[src/rtl/idelay_tap_ctrl_if.sv]
// Command channel between calibration/host logic and the IDELAYE2 tap controller.
// The host side drives a command and sees cmd_ready/cmd_err; the controller side answers.
interface idelay_tap_ctrl_if #(
    parameter int CHAN_W = 2
);
    logic              cmd_valid;
    logic              cmd_ready;
    logic [1:0]        cmd_op;
    logic [CHAN_W-1:0] cmd_chan;
    logic [4:0]        cmd_tap;
    logic              cmd_err;

    modport master (
        output cmd_valid,
        output cmd_op,
        output cmd_chan,
        output cmd_tap,
        input  cmd_ready,
        input  cmd_err
    );

    modport slave (
        input  cmd_valid,
        input  cmd_op,
        input  cmd_chan,
        input  cmd_tap,
        output cmd_ready,
        output cmd_err
    );
endinterface

[src/rtl/idelay_tap_ctrl.sv]
// Run-time tap controller for a bank of VAR_LOAD IDELAYE2 lines sharing one IDELAYCTRL.
// Loads every line to IDELAY_VALUE after RDY, then serves load/inc/dec/default commands.
module idelay_tap_ctrl #(
    parameter int NUM_CH        = 4,
    parameter int CHAN_W        = 2,
    parameter int IDELAY_VALUE  = 2,
    parameter int SETTLE_CYCLES = 4
) (
    input  logic                  clk,
    input  logic                  reset,
    input  logic                  ctrl_rdy,
    idelay_tap_ctrl_if.slave      cmd,
    output logic [NUM_CH-1:0]     dly_ld,
    output logic [NUM_CH-1:0]     dly_ce,
    output logic [NUM_CH-1:0]     dly_inc,
    output logic [5*NUM_CH-1:0]   dly_cntvaluein,
    output logic [5*NUM_CH-1:0]   tap_value,
    output logic                  ready
);

    localparam int                CNT_W    = $clog2(SETTLE_CYCLES + 1);
    localparam logic [CNT_W-1:0]  CNT_LAST = CNT_W'(SETTLE_CYCLES - 1);
    localparam logic [CHAN_W-1:0] LAST_CH  = CHAN_W'(NUM_CH - 1);
    localparam logic [4:0]        DEF_TAP  = 5'(IDELAY_VALUE);

    localparam logic [1:0] OP_LOAD    = 2'd0;
    localparam logic [1:0] OP_INC     = 2'd1;
    localparam logic [1:0] OP_DEC     = 2'd2;
    localparam logic [1:0] OP_DEFAULT = 2'd3;

    typedef enum logic [2:0] {
        S_WAIT_RDY,
        S_INIT,
        S_IDLE,
        S_APPLY,
        S_SETTLE
    } state_t;

    state_t            state_reg, state_next;
    logic [CHAN_W-1:0] idx_reg;
    logic [CNT_W-1:0]  cnt_reg;
    logic [1:0]        op_reg;
    logic [CHAN_W-1:0] chan_reg;
    logic [4:0]        tap_cmd_reg;
    logic              err_reg;
    logic              ready_reg;

    logic              accept;
    logic              reject;
    logic              chan_ok;
    logic [4:0]        cur_tap;
    logic              op_is_ld;
    logic [4:0]        apply_tap;

    // Every output is gated by ctrl_rdy so a RDY drop silences the pins in the same cycle.
    assign cmd.cmd_ready = ctrl_rdy && (state_reg == S_IDLE);
    assign cmd.cmd_err   = ctrl_rdy && err_reg;
    assign ready         = ctrl_rdy && ready_reg;

    assign op_is_ld  = (op_reg == OP_LOAD) || (op_reg == OP_DEFAULT);
    assign apply_tap = (op_reg == OP_LOAD) ? tap_cmd_reg : DEF_TAP;

    always_comb begin
        state_next = state_reg;
        cur_tap    = '0;
        chan_ok    = int'(cmd.cmd_chan) < NUM_CH;
        for (int i = 0; i < NUM_CH; i++) begin
            if (int'(cmd.cmd_chan) == i) begin
                cur_tap = tap_value[5*i +: 5];
            end
        end
        accept = cmd.cmd_valid && cmd.cmd_ready;
        // Saturation is judged against the shadow tap so the line never wraps 31<->0.
        reject = accept && (!chan_ok
                            || ((cmd.cmd_op == OP_INC) && (cur_tap == 5'd31))
                            || ((cmd.cmd_op == OP_DEC) && (cur_tap == 5'd0)));

        if (!ctrl_rdy) begin
            state_next = S_WAIT_RDY;
        end else begin
            case (state_reg)
                S_WAIT_RDY: state_next = S_INIT;
                S_INIT:     if (idx_reg == LAST_CH) state_next = S_SETTLE;
                S_IDLE:     if (accept && !reject) state_next = S_APPLY;
                S_APPLY:    state_next = S_SETTLE;
                S_SETTLE:   if (cnt_reg == CNT_LAST) state_next = S_IDLE;
                default:    state_next = S_WAIT_RDY;
            endcase
        end
    end

    always_ff @(posedge clk or posedge reset) begin
        if (reset) begin
            state_reg   <= S_WAIT_RDY;
            idx_reg     <= '0;
            cnt_reg     <= '0;
            op_reg      <= '0;
            chan_reg    <= '0;
            tap_cmd_reg <= '0;
            err_reg     <= 1'b0;
            ready_reg   <= 1'b0;
        end else begin
            state_reg <= state_next;
            idx_reg   <= (state_reg == S_INIT) ? idx_reg + CHAN_W'(1) : '0;
            cnt_reg   <= (state_reg == S_SETTLE) ? cnt_reg + CNT_W'(1) : '0;
            err_reg   <= reject;
            if (accept) begin
                op_reg      <= cmd.cmd_op;
                chan_reg    <= cmd.cmd_chan;
                tap_cmd_reg <= cmd.cmd_tap;
            end
            if (!ctrl_rdy) begin
                ready_reg <= 1'b0;
            end else if ((state_reg == S_SETTLE) && (state_next == S_IDLE)) begin
                ready_reg <= 1'b1;
            end
        end
    end

    genvar gi;
    generate
        for (gi = 0; gi < NUM_CH; gi++) begin : g_ch
            logic       sel_init;
            logic       sel_apply;
            logic       ld_en;
            logic       ce_en;
            logic [4:0] ld_val;
            logic [4:0] shadow_reg;
            logic [4:0] cntv_reg;

            assign sel_init  = (state_reg == S_INIT)  && (idx_reg  == CHAN_W'(gi));
            assign sel_apply = (state_reg == S_APPLY) && (chan_reg == CHAN_W'(gi));
            assign ld_en     = ctrl_rdy && (sel_init || (sel_apply && op_is_ld));
            assign ce_en     = ctrl_rdy && sel_apply && !op_is_ld;
            assign ld_val    = sel_init ? DEF_TAP : apply_tap;

            assign dly_ld[gi]              = ld_en;
            assign dly_ce[gi]              = ce_en;
            assign dly_inc[gi]             = ce_en && (op_reg == OP_INC);
            // CNTVALUEIN shows the new value during the LD pulse and holds it afterwards.
            assign dly_cntvaluein[5*gi +: 5] = ld_en ? ld_val : cntv_reg;
            assign tap_value[5*gi +: 5]      = shadow_reg;

            always_ff @(posedge clk or posedge reset) begin
                if (reset) begin
                    cntv_reg   <= '0;
                    shadow_reg <= DEF_TAP;
                end else if (ld_en) begin
                    cntv_reg   <= ld_val;
                    shadow_reg <= ld_val;
                end else if (ce_en) begin
                    shadow_reg <= (op_reg == OP_INC) ? shadow_reg + 5'd1 : shadow_reg - 5'd1;
                end
            end
        end
    endgenerate

endmodule
[src/flat_wrapper.sv]
// flat-port wrapper written by rule: the top's interface ports become plain ports
module idelay_tap_ctrl_flat 
#(
    parameter int NUM_CH        = 4,
    parameter int CHAN_W        = 2,
    parameter int IDELAY_VALUE  = 2,
    parameter int SETTLE_CYCLES = 4
)
  (clk, reset, ctrl_rdy, dly_ld, dly_ce, dly_inc, dly_cntvaluein, tap_value, ready, cmd_cmd_valid, cmd_cmd_op, cmd_cmd_chan, cmd_cmd_tap, cmd_cmd_ready, cmd_cmd_err);
  idelay_tap_ctrl_if #(.CHAN_W(CHAN_W)) cmd_i ();
  input  logic clk;
  input  logic reset;
  input  logic ctrl_rdy;
  output logic [NUM_CH-1:0] dly_ld;
  output logic [NUM_CH-1:0] dly_ce;
  output logic [NUM_CH-1:0] dly_inc;
  output logic [5*NUM_CH-1:0] dly_cntvaluein;
  output logic [5*NUM_CH-1:0] tap_value;
  output logic ready;
  input wire logic [$bits(cmd_i.cmd_valid)-1:0] cmd_cmd_valid;
  input wire logic [$bits(cmd_i.cmd_op)-1:0] cmd_cmd_op;
  input wire logic [$bits(cmd_i.cmd_chan)-1:0] cmd_cmd_chan;
  input wire logic [$bits(cmd_i.cmd_tap)-1:0] cmd_cmd_tap;
  output wire logic [$bits(cmd_i.cmd_ready)-1:0] cmd_cmd_ready;
  output wire logic [$bits(cmd_i.cmd_err)-1:0] cmd_cmd_err;
  assign cmd_i.cmd_valid = cmd_cmd_valid;
  assign cmd_i.cmd_op = cmd_cmd_op;
  assign cmd_i.cmd_chan = cmd_cmd_chan;
  assign cmd_i.cmd_tap = cmd_cmd_tap;
  assign cmd_cmd_ready = cmd_i.cmd_ready;
  assign cmd_cmd_err = cmd_i.cmd_err;
  idelay_tap_ctrl #(.NUM_CH(NUM_CH), .CHAN_W(CHAN_W), .IDELAY_VALUE(IDELAY_VALUE), .SETTLE_CYCLES(SETTLE_CYCLES)) u_core (.clk(clk), .reset(reset), .ctrl_rdy(ctrl_rdy), .cmd(cmd_i), .dly_ld(dly_ld), .dly_ce(dly_ce), .dly_inc(dly_inc), .dly_cntvaluein(dly_cntvaluein), .tap_value(tap_value), .ready(ready));
endmodule
[config.mk]
export PLATFORM = ihp-sg13g2
export DESIGN_NAME = idelay_tap_ctrl_flat
export DESIGN_NICKNAME = d
export VERILOG_FILES = /design/src/rtl/idelay_tap_ctrl_if.sv /design/src/rtl/idelay_tap_ctrl.sv /design/src/flat_wrapper.sv
export SDC_FILE = /design/constraint.sdc
export NUM_CORES = 1
export LEC_CHECK = 0
export ABC_AREA = 1
export BUFFER_PORTS_ARGS = -buffer_cell sg13g2_buf_2
export CORE_ASPECT_RATIO = 2
export CORE_UTILIZATION = 55
export CTS_CLUSTER_DIAMETER = 100
export CTS_CLUSTER_SIZE = 7
export DETAILED_ROUTE_END_ITERATION = 10
export PLACE_DENSITY = 0.79
export SYNTH_ARGS = -nofsm -noshare
export SYNTH_HDL_FRONTEND = slang
export SYNTH_SLANG_ARGS = --single-unit
export TNS_END_PERCENT = 30
[constraint.sdc]
create_clock -name clk -period 2.1 [get_ports clk]
set_input_delay 0.105 -clock clk [delete_from_list [all_inputs] [get_ports clk]]
set_output_delay 0.105 -clock clk [all_outputs]
set_load 0.01 [all_outputs]
[ihp-sg13g2_excerpts/config.mk]
# Excerpt of ihp-sg13g2/config.mk
# A value set with ?= is a default, which the design's own settings replace.
export DONT_USE_CELLS += \
sg13g2_lgcp_1 \
sg13g2_sighold \
sg13g2_slgcp_1 \
sg13g2_dfrbp_2
export IO_PLACER_V ?= Metal2
export IO_PLACER_H ?= Metal3
export CORE_MARGIN ?= 17.5
export PLACE_DENSITY ?= 0.65
export MIN_ROUTING_LAYER    ?= Metal2
export MAX_ROUTING_LAYER    ?= Metal5
[ihp-sg13g2_excerpts/tech.lef]
# Excerpt of ihp-sg13g2/lef/sg13g2_tech.lef
LAYER Metal1
  TYPE ROUTING ;
  DIRECTION HORIZONTAL ;
  PITCH 0.42 ;
  WIDTH 0.16 ;
END Metal1
LAYER Metal2
  TYPE ROUTING ;
  DIRECTION VERTICAL ;
  PITCH 0.48 ;
  WIDTH 0.20 ;
END Metal2
LAYER Metal3
  TYPE ROUTING ;
  DIRECTION HORIZONTAL ;
  PITCH 0.42 ;
  WIDTH 0.20 ;
END Metal3
LAYER Metal4
  TYPE ROUTING ;
  DIRECTION VERTICAL ;
  PITCH 0.48 ;
  WIDTH 0.20 ;
END Metal4
LAYER Metal5
  TYPE ROUTING ;
  DIRECTION HORIZONTAL ;
  PITCH 0.42 ;
  WIDTH 0.20 ;
END Metal5
# Excerpt of ihp-sg13g2/lef/sg13g2_stdcell.lef
SITE CoreSite
  CLASS CORE ;
  SIZE 0.48 BY 3.78 ;
END CoreSite
[ihp-sg13g2_excerpts/setRC.tcl]
# Excerpt of ihp-sg13g2/setRC.tcl
# Resistance in kohm and capacitance in pF, per um of wire. Final timing uses extracted values instead.
set_layer_rc -layer Metal2 -resistance 2.53519E-03 -capacitance 1.69121E-04
set_layer_rc -layer Metal3 -resistance 1.54329E-03 -capacitance 1.82832E-04
set_layer_rc -layer Metal4 -resistance 6.31424E-04 -capacitance 1.66454E-04
set_layer_rc -layer Metal5 -resistance 6.84051E-04 -capacitance 8.57431E-05
set_wire_rc -signal -resistance 2.07259E-03 -capacitance 1.73072E-04
set_wire_rc -clock -resistance 2.48603E-03 -capacitance 1.44812E-04
[ihp-sg13g2_excerpts/cells.lib]
/* Excerpt of the cell library that the flow read, with its values unchanged. It holds, for a
   selection of cell families, the type with the most total area after synthesis of run 1. Some
   cells of the worst setup path after layout of run 1 are included. Some of that path's arcs have
   their delay table, with only the index points near the path's slews and loads. Of an arc's
   conditions, only those that set its delay on the path are kept. Other cells, attributes and
   tables are omitted. */
/* ihp-sg13g2/lib/sg13g2_stdcell_typ_1p20V_25C.lib */
library (sg13g2_stdcell_typ_1p20V_25C) {
  delay_model : table_lookup;
  capacitive_load_unit (1,pf);
  leakage_power_unit : "1pW";
  time_unit : "1ns";
  voltage_unit : "1V";
  input_threshold_pct_fall : 50;
  input_threshold_pct_rise : 50;
  nom_temperature : 25;
  nom_voltage : 1.2;
  output_threshold_pct_fall : 50;
  output_threshold_pct_rise : 50;
  slew_lower_threshold_pct_fall : 20;
  slew_lower_threshold_pct_rise : 20;
  slew_upper_threshold_pct_fall : 80;
  slew_upper_threshold_pct_rise : 80;
  operating_conditions (sg13g2_stdcell_typ_1p20V_25C) {
    process : 1;
    temperature : 25;
    voltage : 1.2;
  }
  lu_table_template (TIMING_DELAY_7x7ds1) {
    variable_1 : input_net_transition;
    variable_2 : total_output_net_capacitance;
  }
  cell (sg13g2_buf_2) {
    area : 9.072;
    pin (X) {
      direction : "output";
      function : "A";
      timing () {
        related_pin : "A";
        timing_sense : positive_unate;
        timing_type : combinational;
        cell_rise (TIMING_DELAY_7x7ds1) {
          index_1 ("0.0966, 0.174");
          index_2 ("0.001, 0.0468, 0.078");
          values ( \
            "0.0935084, 0.164723, 0.20844", \
            "0.117733, 0.190429, 0.234213" \
          );
        }
      }
    }
    pin (A) {
      direction : "input";
      capacitance : 0.00261926;
    }
  }
  cell (sg13g2_dfrbpq_1) {
    area : 48.9888;
    cell_leakage_power : 510.516;
    pin (Q) {
      direction : "output";
      function : "IQ";
    }
    pin (CLK) {
      direction : "input";
      capacitance : 0.00276968;
    }
    pin (D) {
      direction : "input";
      capacitance : 0.00141962;
    }
    pin (RESET_B) {
      direction : "input";
      capacitance : 0.00508666;
    }
    ff (IQ,IQN) {
      clear : "RESET_B'";
      clocked_on : "CLK";
      next_state : "D";
    }
  }
  cell (sg13g2_inv_8) {
    area : 18.144;
    pin (Y) {
      direction : "output";
      function : "!(A)";
      timing () {
        related_pin : "A";
        timing_sense : negative_unate;
        timing_type : combinational;
        cell_rise (TIMING_DELAY_7x7ds1) {
          index_1 ("0.0966, 0.174");
          index_2 ("0.001, 0.1872, 0.312");
          values ( \
            "0.0300496, 0.127015, 0.172225", \
            "0.0366033, 0.160663, 0.211124" \
          );
        }
      }
    }
    pin (A) {
      direction : "input";
      capacitance : 0.0224507;
    }
  }
  cell (sg13g2_nand2_1) {
    area : 7.2576;
    cell_leakage_power : 81.2456;
    pin (Y) {
      direction : "output";
      function : "!(A*B)";
      timing () {
        related_pin : "A";
        timing_sense : negative_unate;
        timing_type : combinational;
        cell_rise (TIMING_DELAY_7x7ds1) {
          index_1 ("0.0186, 0.0966, 0.174");
          index_2 ("0.001, 0.0234");
          values ( \
            "0.022718, 0.0868603", \
            "0.0437056, 0.129513", \
            "0.0541793, 0.163308" \
          );
        }
      }
    }
    pin (A) {
      direction : "input";
      capacitance : 0.00288593;
    }
    pin (B) {
      direction : "input";
      capacitance : 0.00297812;
    }
  }
  cell (sg13g2_nor2_1) {
    area : 7.2576;
    cell_leakage_power : 82.9235;
    pin (Y) {
      direction : "output";
      function : "!(A+B)";
    }
    pin (A) {
      direction : "input";
      capacitance : 0.00304068;
    }
    pin (B) {
      direction : "input";
      capacitance : 0.00291906;
    }
  }
  cell (sg13g2_o21ai_1) {
    area : 9.072;
    pin (Y) {
      direction : "output";
      function : "!((A1+A2)*B1)";
      timing () {
        related_pin : "B1";
        timing_sense : negative_unate;
        timing_type : combinational;
        when : "(!A1 * A2)";
        cell_rise (TIMING_DELAY_7x7ds1) {
          index_1 ("0.0966, 0.174");
          index_2 ("0.001, 0.0234");
          values ( \
            "0.049992, 0.147256", \
            "0.0625123, 0.18345" \
          );
        }
      }
    }
    pin (A1) {
      direction : "input";
      capacitance : 0.00337155;
    }
    pin (A2) {
      direction : "input";
      capacitance : 0.0033406;
    }
    pin (B1) {
      direction : "input";
      capacitance : 0.00320963;
    }
  }
}
Use of the excerpt's cells after synthesis of run 1
{"lib_cell": "dfrbpq_1", "n": 59, "total_area_um2": 2890.3}
{"lib_cell": "nand2_1", "n": 91, "total_area_um2": 660.4}
{"lib_cell": "nor2_1", "n": 70, "total_area_um2": 508.0}
{"lib_cell": "o21ai_1", "n": 25, "total_area_um2": 226.8}
{"lib_cell": "buf_2", "n": 6, "total_area_um2": 54.4}
{"lib_cell": "inv_8", "n": 2, "total_area_um2": 36.3}
{"lib_cell": "types not in the excerpt (23)", "n": 246, "total_area_um2": 2229.8}
{"lib_cell": "total", "n": 499, "total_area_um2": 6606.2}

Worst setup path after layout of run 1, arc by arc
With extracted wires. A load is pins plus wire; the timer also models wire resistance, so a delay can differ from the table's value at that load.
{"block": "layout_launch", "kind": "reg-to-output", "launch_clock_arrival_ns": 0.2900}
{"lib_cell": "dfrbpq_1", "pins": "CLK -> Q", "edges": "rise -> rise", "wire_delay_in_ns": 0.0000, "in_slew_ns": 0.0261, "load_pF": 0.0293, "arc_delay_ns": 0.2414, "t_out_ns": 0.5314}
{"lib_cell": "nand3_1", "pins": "C -> Y", "edges": "rise -> fall", "wire_delay_in_ns": 0.0003, "in_slew_ns": 0.1244, "load_pF": 0.0199, "arc_delay_ns": 0.2108, "t_out_ns": 0.7424}
{"lib_cell": "inv_2", "pins": "A -> Y", "edges": "fall -> rise", "wire_delay_in_ns": 0.0001, "in_slew_ns": 0.1860, "load_pF": 0.0200, "arc_delay_ns": 0.0925, "t_out_ns": 0.8351}
{"lib_cell": "nand4_1", "pins": "A -> Y", "edges": "rise -> fall", "wire_delay_in_ns": 0.0002, "in_slew_ns": 0.0755, "load_pF": 0.0098, "arc_delay_ns": 0.1487, "t_out_ns": 0.9840}
{"lib_cell": "nand2_1", "pins": "A -> Y", "edges": "fall -> rise", "wire_delay_in_ns": 0.0002, "in_slew_ns": 0.1608, "load_pF": 0.0088, "arc_delay_ns": 0.0889, "t_out_ns": 1.0731}
{"lib_cell": "nand2_2", "pins": "A -> Y", "edges": "rise -> fall", "wire_delay_in_ns": 0.0001, "in_slew_ns": 0.0693, "load_pF": 0.0218, "arc_delay_ns": 0.0931, "t_out_ns": 1.1663}
{"lib_cell": "buf_1", "pins": "A -> X", "edges": "fall -> fall", "wire_delay_in_ns": 0.0003, "in_slew_ns": 0.0892, "load_pF": 0.0450, "arc_delay_ns": 0.1867, "t_out_ns": 1.3533}
{"lib_cell": "inv_8", "pins": "A -> Y", "edges": "fall -> rise", "wire_delay_in_ns": 0.0008, "in_slew_ns": 0.1440, "load_pF": 0.0339, "arc_delay_ns": 0.0541, "t_out_ns": 1.4081}
{"lib_cell": "nand3_1", "pins": "A -> Y", "edges": "rise -> fall", "wire_delay_in_ns": 0.0000, "in_slew_ns": 0.0433, "load_pF": 0.0102, "arc_delay_ns": 0.1094, "t_out_ns": 1.5176}
{"lib_cell": "o21ai_1", "pins": "B1 -> Y", "edges": "fall -> rise", "wire_delay_in_ns": 0.0001, "in_slew_ns": 0.1362, "load_pF": 0.0074, "arc_delay_ns": 0.0875, "t_out_ns": 1.6052}
{"lib_cell": "buf_2", "pins": "A -> X", "edges": "rise -> rise", "wire_delay_in_ns": 0.0000, "in_slew_ns": 0.1111, "load_pF": 0.0121, "arc_delay_ns": 0.1153, "t_out_ns": 1.7205}
{"block": "layout_path_end", "arrival_time_ns": 1.7207, "t_required_ns": 1.9950, "setup_slack_ns": 0.2743}

==> impl_metrics.py, run 1 <==
metrics = {
    "power": {
        "clockPowerShare_pct": 34.6,
        "power.switching_uw": 1130,
        "power_uw": 4540,
        "switching_share_pct": 24.8,
        "leakagePower_uw": 0.275,
        "pwr-share-seq_pct": 44.7,
        "power.internal_uw": 3410,
        "power-per-cell-area_mw_per_mm2": 568,
        "peakVddDrop_mv": 5.62,
        "combPwrFrac_pct": 20.7,
    },
    "critical_path": {
        "reg2reg_depth": 10,
        "cp_common_cell": "nand3_1",
        "crit_chain": "nand3_1, inv_2, nand4_1, nand2_1, nand2_2, buf_1, inv_8, nand3_1, o21ai_1, buf_2",
        "critical_path_class": "reg -> out",
        "crit_cells": 10,
        "cp_data_required_time_ns": 2.00,
        "crit_slowest_cell": "dfrbpq_1",
        "endpoint_kind": "output pin",
        "critPathBufInv": 4,
        "worst-path-max-fanout": 8,
        "startpoint_type": "flop",
        "cp_slowest_stage_delay_ns": 0.24,
        "critPathTopFamily": "simple AND/OR/NAND/NOR gates",
        "arrival_ns": 1.72,
    },
    "timing": {
        "rsz0062_at_grt": "no",
        "clock_skew_ns": 0.00484,
        "slew_violations": 0,
        "fmax_mhz": 548,
        "tns_ns": 0,
        "setup_viol": 0,
        "period_share_pct": 86.9,
        "period_needed_ns": 1.83,
        "worst_slew_pin_slew_ns": 0.360,
        "slew_headroom_pct": 85.6,
        "drv_fanout": 1,
        "hold_viol_final": 0,
    },
    "logic_synthesis": {
        "synth_area_leader_cell": "dfrbpq_1",
        "ys_warn_count": 1,
        "yosysSeqAreaShare_pct": 43.8,
        "ys_seq_elements": 59,
        "synth-main-ff-cell": "dfrbpq_1",
        "syn_nets": 512,
        "ys_top_cells_by_area": "dfrbpq_1, nand2_1, nor2_1",
        "syn_area_per_cell_um2": 13.2,
        "synthCells": 499,
        "synthDistinctLibCells": 29,
        "synthesis.area_mm2": 0.00661,
        "synth_top_area_share_pct": 43.8,
    },
    "floorplanning": {
        "core_area_mm2": 0.0116,
        "io_pins": 68,
        "die_h_um": 190,
        "num_rows": 40,
        "dieArea_mm2": 0.0214,
        "start_util_pct": 56.9,
        "tap_cells": 0,
        "fp.dieW_um": 112,
    },
    "run": {
        "cap_violations": 0,
    },
    "route": {
        "wl_metal3_mm": 4.92,
        "drt-initial-drc-count": 359,
        "postRouteAntennaNets": 0,
        "dr_total_vias": 3553,
        "metal2Wirelength_mm": 8.46,
        "wl_metal4_mm": 1.19,
        "drc": 0,
        "routed_wl_mm": 14.6,
        "viasPerCell": 6.03,
        "routedWlPerCell_um": 24.7,
        "drt-pass1-iter-count": 4,
    },
    "clock_network": {
        "cts_tree": "built",
        "clock-sinks": 59,
        "cts_buffer_depth": 2,
        "clk_pin_slew_worst_paths_ns": 0.03,
        "clock_latency_ns": 0.29,
        "cts-buffers-inserted": 17,
        "htreeDepth": 4,
        "clockRootBuffer": "buf_8",
    },
    "cells_and_area": {
        "nets": 599,
        "layout_common_cells": "nand2_1, inv_1, nor2_1, buf_2, dfrbpq_1",
        "n_antenna_cell": 0,
        "final_common_cell": "nand2_1",
        "fin_area_mm2": 0.00799,
        "area_growth_pct": 20.9,
        "drive_gt1_share_pct": 21.1,
    },
    "global_route": {
        "grt_remaining_overflow": 0,
        "antenna_found_initial": 0,
        "grtUsageTotal_pct": 9.97,
        "first_global_vias": 3336,
        "grt_pass1_wl_mm": 22.7,
        "grt_max_degree": 17,
    },
    "status": {
        "violations": "max-fanout violations",
        "status": "finished with violations",
    },
    "hold_path": {
        "min_delay_path_depth": 2,
        "worstHoldPathType": "in -> reg",
    },
    "placed_design": {
        "routabilityCongestion": 0.516,
        "port_buffers": 67,
        "dpl_cell_area_mm2": 0.00716,
        "dp_hpwl_mm": 11.6,
    },
}
Yosys cell counts, types with 6 or more instances:
cell type   n
a21oi_1    25
nand3_1    41
o21ai_1    25
nor2_2      9
nand4_1     9
nand2_1    91
dfrbpq_1   59
nand2_2    16
nor3_1      7
buf_1      15
buf_2       6
xnor2_1    10
nand2b_1    8
nor2_1     70
inv_1      70
path summary, 6_finish.rpt:
kind / from / end / slack [ns]
worst max-delay path: u_core.state_reg[0] / dly_cntvaluein[5] / 0.27
worst min-delay path: cmd_cmd_tap[2] / u_core.tap_cmd_reg[2] / 0.01
max in group asynchronous: reset / u_core.g_ch[2].cntv_reg[1] / 1.28
worst max register to register: u_core.state_reg[0] / u_core.g_ch[1].shadow_reg[3] / 0.62
worst min register to register: u_core.cnt_reg[0] / u_core.cnt_reg[0] / 0.27
min in group asynchronous: reset / u_core.g_ch[1].shadow_reg[1] / 0.17
stage by stage:
step | cells | hold slack [ns] | util (%) | setup slack [ns]
after floorplan | 499 | 0.219 | - | 0.752
after global placement | 564 | 0.255 | 61.7 | 0.687
after detailed placement | 564 | 0.264 | 61.7 | 0.602
after CTS | 589 | 0.000153 | 68.8 | 0.284
after global routing | 589 | 0.00146 | 68.8 | 0.125
final | 589 | 0.0134 | 68.8 | 0.274
what timing repair did:
item,CTS,global route
setup buffers,0,0
hold endpoints to repair,3,0
hold buffers,3,0
resized for setup,0,0
worst reg2reg max path: cells and delay by family (launching register included):
family,cells,stage delay [ns]
buffers and inverters,2,0.28
AND/OR/NAND/NOR,8,0.85
flip-flops,1,0.24
power by group through the flow:
stage / Sequential [µW] / Clock, µW / Combinational [µW]
CTS: 2030 / 1590 / 942
finish: 2030 / 1570 / 938
global placement: 2040 / 0 / 904
floorplan: 2010 / 0 / 593
detailed placement: 2040 / 0 / 931
global route: 2060 / 1640 / 1040
area by class of cell:
| type | instances | area, µm² |
|---|---|---|
| Clock inverter | 5 | 27.2 |
| Clock buffer | 17 | 749 |
| Fill cell | 604 | 3630 |
| Sequential cell | 59 | 2890 |
| Timing Repair Buffer | 91 | 813 |
| Inverter | 78 | 472 |
| Multi-Input combinational cell | 339 | 3030 |
kinds of logic (layout without fill, tap and decap cells):
family | count (synthesis) | count (layout) | synth area share, %
AND/OR/NAND/NOR | 264 | 264 | 33.5
buffers and inverters | 101 | 191 | 10.3
flip-flops | 59 | 59 | 43.8
AO/OA/AOI/OAI | 57 | 57 | 8.18
XOR/XNOR | 13 | 13 | 2.86
multiplexers | 5 | 5 | 1.37
metal layers:
metal,vias to the layer above,GRT usage [%],share of wire (%)
Metal2,1604,29.2,58
Metal5,-,0,0
Metal3,151,11.8,34
Metal4,0,0.981,8.2
Metal1,1798,-,-
Note: power is estimated with default switching activity, not from simulation.
==> run 2, diff against run 1 <==
MAX_ROUTING_LAYER = Metal4   (was default)
==> impl_metrics.py, run 2 (synthesis results as in run 1) <==
metrics = {
    "status": {
        "status": "finished with violations",
        "violations": "max-fanout violations",
    },
    "route": {
        "drc": 0,
        "routed_wl_mm": 14.5,
        "drt-pass1-iter-count": 5,
        "routedWlPerCell_um": 24.7,
        "viasPerCell": 6.16,
        "drt-initial-drc-count": 297,
        "dr_total_vias": 3630,
        "postRouteAntennaNets": 0,
    },
    "critical_path": {
        "critPathTopFamily": "simple AND/OR/NAND/NOR gates",
        "reg2reg_depth": 10,
        "regToRegSetupSlack_ns": 0.64,
        "cp_slowest_stage_delay_ns": 0.24,
        "cp_data_required_time_ns": 2.00,
        "reg2reg_from": "u_core.state_reg[0]",
        "worst-path-max-fanout": 8,
        "critPathBufInv": 4,
        "startpoint_type": "flop",
        "cp_common_cell": "nand3_1",
        "arrival_ns": 1.70,
        "critical_path_class": "reg -> out",
        "r2r-end": "u_core.g_ch[1].shadow_reg[3]",
        "crit_chain": "nand3_1, inv_2, nand4_1, nand2_1, nand2_2, buf_1, inv_8, nand3_1, o21ai_1, buf_2",
        "crit_slowest_cell": "dfrbpq_1",
        "endpoint_kind": "output pin",
    },
    "timing": {
        "fmax_mhz": 553,
        "worst_slew_pin_slew_ns": 0.361,
        "hold_viol_final": 0,
        "setup_slack_ns": 0.291,
        "period_needed_ns": 1.81,
        "hold_ws_ns": 0.0117,
        "drv_fanout": 1,
        "tns_ns": 0,
        "slew_violations": 0,
        "setup_viol": 0,
        "clock_skew_ns": 0.00559,
        "period_share_pct": 86.1,
        "slew_headroom_pct": 85.6,
        "rsz0062_at_grt": "no",
    },
    "global_route": {
        "gr-usage-metal4_pct": 0.959,
        "gr-usage-metal3_pct": 11.8,
        "grt_max_degree": 17,
        "grt_remaining_overflow": 0,
        "first_global_vias": 3363,
        "grt.busiest_layer": "Metal2",
        "metal2_usage_pct": 29.0,
        "grt_pass1_wl_mm": 22.7,
        "grtUsageTotal_pct": 13.7,
        "antenna_found_initial": 0,
    },
    "clock_network": {
        "htreeDepth": 4,
        "clockRootBuffer": "buf_8",
        "cts-buffers-inserted": 17,
        "cts_resized": 0,
        "clock_latency_ns": 0.30,
        "cts_tree": "built",
        "postCtsSetupRepairBufs": 0,
        "clk_pin_slew_worst_paths_ns": 0.03,
        "clock-sinks": 59,
        "cts_hold_buf": 3,
        "cts_buffer_depth": 2,
    },
    "cells_and_area": {
        "final_common_cell": "nand2_1",
        "drive_gt1_share_pct": 21.1,
        "layout_common_cells": "nand2_1, inv_1, nor2_1, buf_2, dfrbpq_1",
        "fillCellCount": 604,
        "utilization_pct": 68.8,
        "nets": 599,
        "n_antenna_cell": 0,
        "area_growth_pct": 20.9,
    },
    "power": {
        "peakVddDrop_mv": 5.64,
        "power-per-cell-area_mw_per_mm2": 569,
        "leakagePower_uw": 0.275,
    },
    "hold_path": {
        "worstHoldEndpoint": "u_core.tap_cmd_reg[2]",
        "worstHoldPathType": "in -> reg",
        "min_from": "cmd_cmd_tap[2]",
        "min_delay_path_depth": 2,
    },
    "floorplanning": {
        "core_area_mm2": 0.0116,
        "tap_cells": 0,
        "num_rows": 40,
        "die_h_um": 190,
        "dieArea_mm2": 0.0214,
        "fp.dieW_um": 112,
        "start_util_pct": 56.9,
        "io_pins": 68,
    },
    "placed_design": {
        "dp_hpwl_mm": 11.6,
        "port_buffers": 67,
        "dp_slack_ns": 0.602,
        "routabilityCongestion": 0.645,
    },
    "run": {
        "cap_violations": 0,
    },
}
-- run 2: cell counts in the layout (fill, tap and decap cells not counted) --
Identical to the previous run, type by type.
-- run 2: worst register-to-register path: stages (launching register included) --
cell and delay, ns:
dfrbpq_1 0.24, nand3_1 0.21, inv_2 0.09, nand4_1 0.14
nand2_1 0.09, nand2_2 0.09, buf_1 0.19, nand2_2 0.13
nand2_2 0.09, nor2_2 0.06, nor2_1 0.03
-- run 2: how the worst max path moves through the flow --
stage	start	to	slack [ns]	cells past startpoint
final	u_core.state_reg[0]	dly_cntvaluein[5]	0.29	10
after global routing	u_core.state_reg[0]	dly_cntvaluein[5]	0.13	10
after global placement	u_core.state_reg[0]	dly_cntvaluein[5]	0.69	10
after detailed placement	u_core.state_reg[0]	dly_cntvaluein[5]	0.60	10
after floorplan	reset	u_core.chan_reg[0]	0.75	1
after CTS	u_core.state_reg[0]	dly_cntvaluein[5]	0.28	10
-- run 2: per-stage QoR --
step	cell area [µm²]	power (µW)	cells
2_1_floorplan	6610	2610	499
3_3_place_gp	7160	2940	564
3_5_place_dp	7160	2970	564
4_1_cts	7990	4560	589
5_1_grt	7990	4740	589
6_report	7990	4540	589
-- run 2: layout make-up --
type	instances	area (µm²)	share of cell area, %
multi-input combinational	339	3030	38.0
sequential	59	2890	36.2
timing repair buffer	91	813	10.2
clock buffer	17	749	9.38
inverter	78	472	5.91
clock inverter	5	27.2	0.341
-- run 2: routing by layer --
layer   up-vias  share of wire, %  wire length, µm
Metal1     1800                 -                -
Metal2     1645                58             8490
Metal3      185                34             4900
Metal4        0               7.8             1140
Metal5        -                 0                0
-- run 2: where the power goes --
| group | total [µW] | internal (µW) | switching, µW |
|---|---|---|---|
| Sequential | 2030 | 1860 | 168 |
| Clock | 1570 | 1140 | 427 |
| Combinational | 940 | 409 | 531 |
==> run 3, diff against run 2 <==
ABC_CLOCK_PERIOD_IN_PS = 2100   (was default)
CORE_UTILIZATION = 62   (was 55)
PLACE_DENSITY = 0.88   (was 0.79)
==> impl_metrics.py, run 3 (synthesis results as in run 1) <==
metrics = {
    "status": {
        "status": "finished with violations",
        "violations": "max-fanout violations",
    },
    "route": {
        "routedWlPerCell_um": 24.6,
        "drt-pass1-iter-count": 4,
        "viasPerCell": 6.24,
        "postRouteAntennaNets": 0,
        "drc": 0,
        "dr_total_vias": 3648,
        "drt-initial-drc-count": 346,
        "routed_wl_mm": 14.4,
    },
    "global_route": {
        "grtUsageTotal_pct": 14.6,
        "grt_remaining_overflow": 0,
        "grt_max_degree": 17,
        "first_global_vias": 3270,
        "antenna_found_initial": 0,
        "grt_pass1_wl_mm": 22.6,
    },
    "floorplanning": {
        "tap_cells": 0,
        "num_rows": 38,
        "fp.dieW_um": 108,
        "die_h_um": 181,
        "start_util_pct": 63.5,
        "dieArea_mm2": 0.0195,
        "io_pins": 68,
        "core_area_mm2": 0.0104,
    },
    "timing": {
        "worst_slew_pin_slew_ns": 0.356,
        "slew_headroom_pct": 85.8,
        "rsz0062_at_grt": "no",
        "slew_violations": 0,
        "hold_viol_final": 0,
        "setup_viol": 0,
        "drv_fanout": 1,
        "clock_skew_ns": 0.00642,
        "period_needed_ns": 1.89,
        "tns_ns": 0,
        "fmax_mhz": 529,
        "period_share_pct": 90.0,
    },
    "clock_network": {
        "cts_hold_buf": 0,
        "htreeDepth": 4,
        "cts_resized": 0,
        "cts-buffers-inserted": 17,
        "clk_pin_slew_worst_paths_ns": 0.03,
        "clockRootBuffer": "buf_8",
        "cts_tree": "built",
        "clock_latency_ns": 0.29,
        "cts_buffer_depth": 2,
        "postCtsSetupRepairBufs": 0,
        "clock-sinks": 59,
    },
    "power": {
        "clockPowerShare_pct": 34.5,
        "power.internal_uw": 3410,
        "power.switching_uw": 1130,
        "peakVddDrop_mv": 8.27,
        "pwr-share-seq_pct": 44.7,
        "combPwrFrac_pct": 20.8,
        "power_uw": 4540,
        "leakagePower_uw": 0.212,
        "switching_share_pct": 25.0,
        "power-per-cell-area_mw_per_mm2": 573,
    },
    "cells_and_area": {
        "final_common_cell": "nand2_1",
        "fin_area_mm2": 0.00793,
        "area_growth_pct": 20.0,
        "utilization_pct": 76.1,
        "layout_common_cells": "nand2_1, inv_1, nor2_1, buf_2, dfrbpq_1",
        "drive_gt1_share_pct": 20.9,
        "n_antenna_cell": 0,
        "stdcell_count": 585,
        "fillCellCount": 467,
        "nets": 595,
    },
    "hold_path": {
        "worstHoldPathType": "in -> reg",
        "min_from": "cmd_cmd_tap[0]",
    },
    "critical_path": {
        "critical_path_class": "reg -> out",
        "worstSetupStartpoint": "u_core.state_reg[0]",
        "cp_data_required_time_ns": 2.00,
        "reg2reg_from": "u_core.op_reg[1]",
        "startpoint_type": "flop",
        "arrival_ns": 1.79,
        "endpoint_kind": "output pin",
        "worst-path-max-fanout": 8,
    },
    "placed_design": {
        "dp_hpwl_mm": 11.3,
        "port_buffers": 67,
        "dp_cells": 563,
        "dpl_cell_area_mm2": 0.00715,
        "routabilityCongestion": 0.621,
    },
    "run": {
        "cap_violations": 0,
    },
}
-- run 3: changes by cell type in the layout (fill, tap and decap cells not counted) --
cell           change
dlygate4sd3_1      -3
buf_2              -2
buf_1              +1
-- run 3: cell type report --
cell class                      count  area (µm²)  share of cell area (%)
Multi-Input combinational cell    339        3030                    38.3
Sequential cell                    59        2890                    36.5
Timing Repair Buffer               87         753                    9.50
Clock buffer                       17         749                    9.46
Inverter                           78         472                    5.95
Clock inverter                      5        27.2                   0.343
-- run 3: through the flow --
stage | hold WS, ns | setup slack, ns
3_5_place_dp | 0.258 | 0.535
6_report | 0.0112 | 0.210
3_3_place_gp | 0.256 | 0.622
2_1_floorplan | 0.219 | 0.752
4_1_cts | 0.00113 | 0.212
5_1_grt | 0.00598 | 0.0866
-- run 3: critical path, cell delays in order, from the launching register on --
cell	delay, ns
dfrbpq_1	0.23
nand3_1	0.23
inv_2	0.10
nand4_1	0.18
nand2_1	0.09
nand2_2	0.10
buf_1	0.18
inv_8	0.05
nand3_1	0.11
o21ai_1	0.09
buf_2	0.12
-- run 3: path summary, 6_finish.rpt --
kind / slack (ns) / cells after the start / endpoint
min in group asynchronous: 0.15 / 2 / u_core.cnt_reg[1]
hold reg to reg: 0.26 / 1 / u_core.cnt_reg[0]
setup / recovery: 0.21 / 10 / dly_cntvaluein[5]
setup reg to reg: 0.41 / 12 / u_core.g_ch[0].shadow_reg[3]
hold / removal: 0.01 / 2 / u_core.tap_cmd_reg[0]
max in group asynchronous: 1.42 / 4 / u_core.g_ch[1].shadow_reg[2]
-- run 3: power by group through the flow --
| stage | Combinational (µW) | Sequential [µW] | Clock, µW |
|---|---|---|---|
| floorplan | 593 | 2010 | 0 |
| global placement | 903 | 2040 | 0 |
| detailed placement | 925 | 2050 | 0 |
| CTS | 946 | 2030 | 1580 |
| global route | 1050 | 2060 | 1630 |
| finish | 945 | 2030 | 1570 |
-- run 3: metal layers --
metal	vias to the layer above	routed length, µm	track usage [%]
Metal2	1638	8250	30.5
Metal1	1791	-	-
Metal3	219	4680	12.1
Metal5	-	0	-
Metal4	0	1460	1.54
